===== config.mk =====
export PLATFORM = asap7
export DESIGN_NAME = pipe_field_gen
export DESIGN_NICKNAME = d
export VERILOG_FILES = /design/src/rtl/pipe_field_gen.sv
export SDC_FILE = /design/constraint.sdc
export NUM_CORES = 1
export LEC_CHECK = 0
export BUFFER_PORTS_ARGS = -buffer_cell BUFx2_ASAP7_75t_R
export CAP_MARGIN = 20
export CORE_AREA = 1 1 12.6 17.4
export CORNER = BC
export DETAILED_ROUTE_END_ITERATION = 10
export DIE_AREA = 0 0 13.6 18.4
export GPL_TIMING_DRIVEN = 0
export PLACE_DENSITY = 0.88
export SLEW_MARGIN = 10
export SYNTH_ARGS = -nofsm -noshare
export SYNTH_HDL_FRONTEND = slang
export SYNTH_SLANG_ARGS = --single-unit

===== constraint.sdc =====
# times in ps, capacitances in fF
create_clock -name clk -period 510 [get_ports clk]
set_input_delay 0 -clock clk [delete_from_list [all_inputs] [get_ports clk]]
set_output_delay 0 -clock clk [all_outputs]
set_load 2 [all_outputs]

===== src/rtl/pipe_field_gen.sv =====
`default_nettype none
// ============================================================================
// Module   : pipe_field_gen
// Purpose  : Scrolling pipe-obstacle field for the bird game; optional spawn
//            interval jitter enabled by defining PIPE_SPAWN_JITTER_EN.
// Revision : 1.0  initial release
// ============================================================================
module pipe_field_gen #(
  parameter int COLS           = 16,
  parameter int ROWS           = 16,
  parameter int GAP            = 4,
  parameter int SPAWN_INTERVAL = 6,
  parameter int BIRD_COL       = 3
) (
  input  logic                     clk,
  input  logic                     reset,
  input  logic                     start,
  input  logic                     halt,
  input  logic                     tick,
  input  logic [5:0]               rnd,
  output logic [COLS*ROWS-1:0]     pipe_map,
  output logic                     pipe_at_bird,
  output logic [$clog2(ROWS)-1:0]  gap_top_at_bird,
  output logic [7:0]               score,
  output logic                     spawn,
  output logic                     running
);

  localparam int RW      = $clog2(ROWS);
  localparam int MAX_TOP = ROWS - GAP;
  // Wide enough for the largest jittered limit, SPAWN_INTERVAL+2.
  localparam int CW      = $clog2(SPAWN_INTERVAL + 3);

  localparam logic [RW:0]   MAX_TOP_V = (RW+1)'(MAX_TOP);
  localparam logic [RW-1:0] WRAP_V    = RW'(MAX_TOP + 1);
  localparam logic [RW:0]   GAP_V     = (RW+1)'(GAP);
  localparam logic [CW-1:0] BASE_LIM  = CW'(SPAWN_INTERVAL - 1);

  typedef enum logic [1:0] {
    IDLE = 2'd0,
    RUN  = 2'd1,
    HALT = 2'd2
  } state_t;

  state_t                   state_q, state_d;
  logic [COLS-1:0]          valid_q, valid_d;
  logic [COLS-1:0][RW-1:0]  top_q, top_d;
  logic [CW-1:0]            cnt_q, cnt_d;
  logic [7:0]               score_q, score_d;
  logic                     spawn_q, spawn_d;
  logic [RW-1:0]            r_low, new_top, ins_top;
  logic [CW-1:0]            spawn_lim;
  logic                     spawn_hit;
  logic                     unused_rnd;

  assign unused_rnd = ^rnd;
  assign r_low      = rnd[RW-1:0];

  // Fold values above MAX_TOP back into range so every gap fits on screen.
  always_comb begin
    if ({1'b0, r_low} <= MAX_TOP_V) new_top = r_low;
    else                            new_top = r_low - WRAP_V;
  end

`ifdef PIPE_SPAWN_JITTER_EN
  logic [1:0] jitter_q, jitter_d;
  assign spawn_lim = BASE_LIM + CW'(jitter_q);
`else
  assign spawn_lim = BASE_LIM;
`endif

  assign spawn_hit = (cnt_q == spawn_lim);
  assign ins_top   = spawn_hit ? new_top : '0;

  always_comb begin
    state_d = state_q;
    valid_d = valid_q;
    top_d   = top_q;
    cnt_d   = cnt_q;
    score_d = score_q;
    spawn_d = 1'b0;
`ifdef PIPE_SPAWN_JITTER_EN
    jitter_d = jitter_q;
`endif
    case (state_q)
      IDLE, HALT: begin
        if (start) begin
          state_d = RUN;
          valid_d = '0;
          top_d   = '0;
          cnt_d   = '0;
          score_d = '0;
`ifdef PIPE_SPAWN_JITTER_EN
          jitter_d = 2'd0;
`endif
        end
      end
      RUN: begin
        if (halt) begin
          state_d = HALT;
        end else if (tick) begin
          valid_d = {spawn_hit, valid_q[COLS-1:1]};
          top_d   = {ins_top, top_q[COLS-1:1]};
          if (valid_q[BIRD_COL] && (score_q != 8'hFF)) score_d = score_q + 8'd1;
          if (spawn_hit) begin
            cnt_d   = '0;
            spawn_d = 1'b1;
`ifdef PIPE_SPAWN_JITTER_EN
            jitter_d = rnd[5:4];
`endif
          end else begin
            cnt_d = cnt_q + CW'(1);
          end
        end
      end
      default: state_d = IDLE;
    endcase
  end

  always_ff @(posedge clk) begin
    if (reset) begin
      state_q <= IDLE;
      valid_q <= '0;
      top_q   <= '0;
      cnt_q   <= '0;
      score_q <= '0;
      spawn_q <= 1'b0;
`ifdef PIPE_SPAWN_JITTER_EN
      jitter_q <= 2'd0;
`endif
    end else begin
      state_q <= state_d;
      valid_q <= valid_d;
      top_q   <= top_d;
      cnt_q   <= cnt_d;
      score_q <= score_d;
      spawn_q <= spawn_d;
`ifdef PIPE_SPAWN_JITTER_EN
      jitter_q <= jitter_d;
`endif
    end
  end

  assign running         = (state_q == RUN);
  assign score           = score_q;
  assign spawn           = spawn_q;
  assign pipe_at_bird    = valid_q[BIRD_COL];
  assign gap_top_at_bird = valid_q[BIRD_COL] ? top_q[BIRD_COL] : '0;

  // Compare at RW+1 bits so top+GAP never wraps.
  for (genvar c = 0; c < COLS; c++) begin : g_col
    for (genvar r = 0; r < ROWS; r++) begin : g_row
      localparam logic [RW:0] ROW_V = (RW+1)'(r);
      assign pipe_map[c*ROWS+r] = valid_q[c] &&
        ((ROW_V < {1'b0, top_q[c]}) || (ROW_V >= ({1'b0, top_q[c]} + GAP_V)));
    end
  end

endmodule
`default_nettype wire


After elaboration in Yosys (flattened, before gate mapping)
Index checks and enable logic that the tools add are counted.

storage, ports and cells
  bits in registers = 95
  output and inout port bits = 271
  logic and storage cells = 1077

cells by class
  add/subtract/negate cells = 19
  order comparisons = 497
  equal/unequal tests = 9
  mux-type cells = 25
  bitwise operators = 2
  reductions and logical operators = 504

operators by type and width
  cell                 count
  $ge 4x5->1 const A   128
  $lt 4x4->1 const A   112
  $ge 3x5->1 const A   64
  $logic_and 1x1->1    257
  $lt 3x4->1 const A   64
  $logic_or 1x1->1     240
  $mux 64              3
  $ge 1x5->1 const A   32
  $ge 2x5->1 const A   32
  $lt 1x4->1 const A   32
  $lt 2x4->1 const A   32
  $pmux 64 s2          1
  $add 4x3->5 const B  16
  $mux 16              3
  $mux 8               4
  $pmux 16 s2          1
  $mux 4               7
  $pmux 8 s2           1
  $add 8x1->8 const B  1
  $ne 2x2->1 const B   4
  $ne 8x8->1 const B   1
  $pmux 4 s2           1
  $reduce_and 5->1     1
  $add 4x1->4 const B  1
  other kinds (16)     18

Logic depth before layout (Yosys ltp)
  depth in word-level cells = 6
  gate-level depth with buffers = 7

Worst setup path after synthesis
OpenSTA, ideal clock, no wires.

  path kind = register to register
  start = register state_q[1]
  end = register score_q[4], in the netlist score[4]
  setup time = 14.9 ps
  data arrival time = 166.5 ps
  data required time = 495.1 ps
  path slack = 328.6 ps
  cell stages (with the launch flop) = 7
  buffers on the path = 1
  period minus slack after synthesis = 181.4 ps
  cell sequence = DFFHQNx1 -> INVx3 -> OR5x1 -> BUFx3 -> OR5x1 -> XNOR2x1 -> AND2x4

between the ends
  word-level cells in the longest chain between the ends = 4

ends and longest elaborated chain
  what                                                       line  source
  from (decl)                                                45    state_t state_q, state_d;
  from (signal assigned)                                     132   state_q <= state_d;
  $eq 2x2->1 or $logic_not 2->1 (tied branches)              85    case (state_q)
  $reduce_or 2->1                                            85
  $ne 2x2->1 (no line) or $reduce_bool 2->1 (tied branches)  -
  $reduce_and 5->1 (no line)                                 -
  to (signal assigned)                                       136   score_q <= score_d;
  to (decl)                                                  49    logic [7:0] score_q, score_d;

Several ways; a longest one is shown, not always the timed one.
A chain may end at the register's enable or synchronous reset.

Worst setup path in the final report
  start = register top_q[15] (netlist name)
  end = output pipe_map[57]

between the ends
  word-level cells in the longest chain between the ends = 4

ends and longest elaborated chain
  what                    line  source
  from (decl)             47    logic [COLS-1:0][RW-1:0] top_q, top_d;
  from (signal assigned)  134   top_q <= top_d;
  $add 4x3->5             155   ((ROW_V < {1'b0, top_q[c]}) || (ROW_V >= ({1'b0, top_q[c]} + GAP_V)));
  $ge 4x5->1              155
  $logic_or 1x1->1 (*)    155
  $logic_and 1x1->1 (*)   154   assign pipe_map[c*ROWS+r] = valid_q[c] &&
  to (decl)               21    output logic [COLS*ROWS-1:0] pipe_map,

Every way passes the cells marked *; elsewhere a longest branch is shown, timed or not.

==> impl_metrics.csv <==
group,metric,value,unit
status,result_of_the_run,"completed",
grt,pin_count_of_the_biggest_net_entering_global_routing,17,
critical_path,timing.critical_path.arrival,217,ps
cells_and_area,final_net_count,1198,
floorplanning,core.rowCount,60,
timing,setup_repair_after_global_routing_missed_its_margin,"false",
critical_path,worst_ep_required_time,510,ps
timing,finalClockSkew,2.99,ps
critical_path,reg2reg_to,"top_q[62]$_SDFFE_PP0P_",
cells_and_area,layout-drive-gt1-share,52.3,%
critical_path,worst_path_most_repeated_cell,"BUFx2_ASAP7_75t_R",
floorplanning,ios,282,
routing,detailedRoute.firstPassIterationCount,4,
clocking,worst_setup_hold_path_clk_slew,22,ps
logic_synthesis,synth-main-ff-cell,"DFFHQNx1_ASAP7_75t_R",
logic_synthesis,synth_async_sr_flop_share,0,%
timing,worst_pin_slew,64.7,ps
critical_path,r2r.worst_path.cells,6,
cells_and_area,final_cells,1312,
worst_hold_path,min_to,"valid_q[2]$_SDFFE_PP0P_",
critical_path,kind_of_critical_path,"flop to output port",
pwr,power.leakage,92.6,nW
logic_synthesis,synth_largest_area_cell,"DFFHQNx1_ASAP7_75t_R",
logic_synthesis,post_synth_num_cell_types,35,
place,buffer_ports.inserted,278,
floorplanning,floorplan.initialDensity,56.3,%
clocking,htree_levels,3,
timing,relSlewSlack,79.8,%
routing,route.detailed.vias_per_inst,7.19,
critical_path,cpMaxStageDelayCell,"DFFHQNx1_ASAP7_75t_R",
timing,report.final.setup_viol,0,
routing,antenna_left,0,
logic_synthesis,ys_seq_elements,95,
floorplanning,floorplan.die_area,250,µm²
grt,number_of_global_route_vias_before_repair,8622,
critical_path,critPathBufInv,3,
routing,drt_drc_violations_left,0,
logic_synthesis,synth-seq-area-share,26.3,%
floorplanning,fp.dieH,18.4,µm
worst_hold_path,hold_path.class,"primary input to flop",
pwr,power.density,3890,nW/µm²
place,globalplace.congestion,0.561,
logic_synthesis,post_synth_main_area_contributors,"DFFHQNx1_ASAP7_75t_R (26%), AOI21x1_ASAP7_75t_R (15%), BUFx2_ASAP7_75t_R (5.6%)",
logic_synthesis,synth-warning-count,1,
logic_synthesis,synthesis.nets,884,
place,dpl-instance-area,129,µm²
logic_synthesis,post_synthesis_instance_area,105,µm²
critical_path,path_delay_family,"buffers and inverters",
critical_path,worst_setup_path_start_kind,"flop",
cells_and_area,antenna_cells_inserted,0,
clocking,cts-buffers-inserted,9,
grt,grt_first_pass_wirelength,4320,µm
timing,layout_worst_path_cycle_share,42.6,%
routing,postRouteWirelength,2820,µm
timing,timing_max_transition_violations_final,0,
clocking,cts_max_path_buffers,2,
routing,via_count,9435,
logic_synthesis,post_synth_inst_count,873,
clocking,cts-resized-gates,0,
grt,globalRoute.totalOverflow,0,
cells_and_area,fin_area,133,µm²
clocking,cts_tree,"built",
clocking,clockRootBuffer,"BUFx4_ASAP7_75t_R",
worst_hold_path,holdCritStartpoint,"reset",
critical_path,worstReg2RegStart,"state_q[0]$_SDFFE_PP0P_",
cells_and_area,layout-area-overhead-vs-synth,26.4,%
floorplanning,placeableCoreArea,187,µm²
timing,finalCriticalPeriod,217,ps
critical_path,timing.critical_path.fanout_max,8,
grt,track_usage,13.3,%
timing,final.setup.tns,0,ps
worst_hold_path,whs_path_depth,5,
run,maxCapViolations,0,
critical_path,critical_path.max_stage_delay,38,ps
critical_path,crit_path_cell_trace,"BUFx2 > INVx1 > OR3x1 > OA211x2 > BUFx2",
clocking,insertion_delay,48,ps
clocking,clkSinkCount,95,
clocking,cts_hold_buffers,25,
pwr,max-vdd-ir-drop,0.00161,V
routing,number_of_violations_reported_at_the_end_of_detailed_routing_iteration_0,228,
floorplanning,die_width,13.6,µm
logic_synthesis,yosys.area.top_type_share,26.3,%
timing,max_clock_freq,4.61,GHz
logic_synthesis,synth.avg_cell_area,0.121,µm²
critical_path,end_kind,"output port",
clocking,post-cts-setup-buffer-count,0,
place,placedCellCount,1271,
timing,finalHoldViolCount,0,
critical_path,regToRegSetupSlack,298,ps
routing,routedWlPerCell,2.15,µm
place,place.detailed.hpwl,2210,µm
==> synth_stat cells (all sizes together) (2+ instances only) <==
| library cell | number |
|---|---|
| OAI22 | 26 |
| AOI21 | 137 |
| INV | 84 |
| OR3 | 38 |
| DFFHQN | 95 |
| NAND2 | 43 |
| BUF | 91 |
| OR2 | 19 |
| XNOR2 | 38 |
| AO221 | 6 |
| AND4 | 3 |
| AO32 | 50 |
| XOR2 | 15 |
| OR4 | 8 |
| AND3 | 10 |
| AOI211 | 4 |
| AO21 | 9 |
| OAI21 | 2 |
| AND2 | 62 |
| NOR2 | 53 |
| OA211 | 33 |
| OA21 | 43 |
| OR5 | 2 |
==> per-layer routing <==
metal / wire length, µm / GRT usage [%] / up-vias
M7: 0 / 0 / -
M6: 0 / 0 / 0
M5: 139 / 3.95 / 0
M4: 290 / 3.73 / 183
M3: 1490 / 29.7 / 611
M2: 900 / 26.9 / 5005
M1: - / - / 3636
==> kinds of logic after synthesis <==
kind of cell | Yosys count | share of synthesized area [%]
AO/OA/AOI/OAI | 310 | 34.6
AND/OR/NAND/NOR | 240 | 20.6
buffers and inverters | 175 | 10.4
flip-flops | 95 | 26.3
XOR/XNOR | 53 | 8.11
==> where the power goes <==
| part | switching, W | leakage [nW] | internal [W] |
|---|---|---|---|
| Sequential | 0.000000966 | 15.7 | 0.000279 |
| Combinational | 0.0000210 | 75.1 | 0.0000122 |
| Clock | 0.000104 | 1.89 | 0.000101 |
| Total | 0.000126 | 92.6 | 0.000392 |
==> worst max-delay path by stage <==
stage                                        from                      to  cells after the start
after floorplan           state_q[1]$_SDFFE_PP0P_   score[4]$_SDFFE_PP0P_                      6
after global placement    state_q[0]$_SDFFE_PP0P_  top_q[30]$_SDFFE_PP0P_                      5
after detailed placement  state_q[0]$_SDFFE_PP0P_  top_q[30]$_SDFFE_PP0P_                      5
after CTS                  top_q[23]$_SDFFE_PP0P_            pipe_map[90]                      6
after global routing      valid_q[3]$_SDFFE_PP0P_            pipe_map[56]                      4
final                      top_q[15]$_SDFFE_PP0P_            pipe_map[57]                      5
==> layout by cell type, fill, tap and decap left out, types with 3 or more instances in the layout <==
cell                  instances
OR2x2_ASAP7_75t_R            19
OA211x2_ASAP7_75t_R          33
NAND2x1_ASAP7_75t_R          41
AOI211x1_ASAP7_75t_R          4
OR3x1_ASAP7_75t_R            38
OA21x2_ASAP7_75t_R           43
OR4x1_ASAP7_75t_R             8
AO221x1_ASAP7_75t_R           6
AND2x2_ASAP7_75t_R           59
INVx1_ASAP7_75t_R            81
INVx3_ASAP7_75t_R             3
XOR2x2_ASAP7_75t_R           15
OAI22x1_ASAP7_75t_R          26
AND2x4_ASAP7_75t_R            3
XNOR2x2_ASAP7_75t_R          35
AND3x1_ASAP7_75t_R           10
AOI21x1_ASAP7_75t_R         137
NOR2x1_ASAP7_75t_R           52
DFFHQNx1_ASAP7_75t_R         95
BUFx3_ASAP7_75t_R             6
AO21x1_ASAP7_75t_R            9
XNOR2x1_ASAP7_75t_R           3
AO32x1_ASAP7_75t_R           50
BUFx4_ASAP7_75t_R             9
BUFx2_ASAP7_75t_R           384
==> cell type report <==
| cell class | instances | area [µm²] |
|---|---|---|
| sequential | 95 | 27.7 |
| timing repair buffer | 303 | 22.1 |
| multi-input combinational | 603 | 66.7 |
| tap | 120 | 3.50 |
| clock inverter | 4 | 0.379 |
| inverter | 84 | 3.73 |
| fill | 1017 | 54.1 |
| clock buffer | 12 | 1.82 |
| buffer | 91 | 7.25 |
==> flip-flops by register name (all words and copies together) (netlist names) <==
| signal | count |
|---|---|
| valid_q | 16 |
| cnt_q | 4 |
| state_q | 2 |
| spawn | 1 |
| top_q | 64 |
| score | 8 |
==> worst reg2reg max path: stages, from the launching register on <==
cell and delay [ps]:
DFFHQNx1_ASAP7_75t_R 56, NAND2x1_ASAP7_75t_R 35, AND2x4_ASAP7_75t_R 29, AND2x4_ASAP7_75t_R 20, BUFx2_ASAP7_75t_R 26, AO32x1_ASAP7_75t_R 25
BUFx2_ASAP7_75t_R 14
==> through the flow <==
| stage | setup WS [ps] | utilization, % | total power, W | hold slack (ps) |
|---|---|---|---|---|
| after floorplan | 329 | - | 0.000313 | 5.20 |
| after global placement | 313 | 69.0 | 0.000321 | 10.6 |
| after detailed placement | 312 | 69.0 | 0.000321 | 10.6 |
| after CTS | 295 | 71.1 | 0.000516 | 2.80 |
| after global routing | 287 | 71.1 | 0.000525 | 3.75 |
| final | 293 | 71.1 | 0.000518 | 3.76 |
No activity file was read; power rests on OpenSTA's default activity.
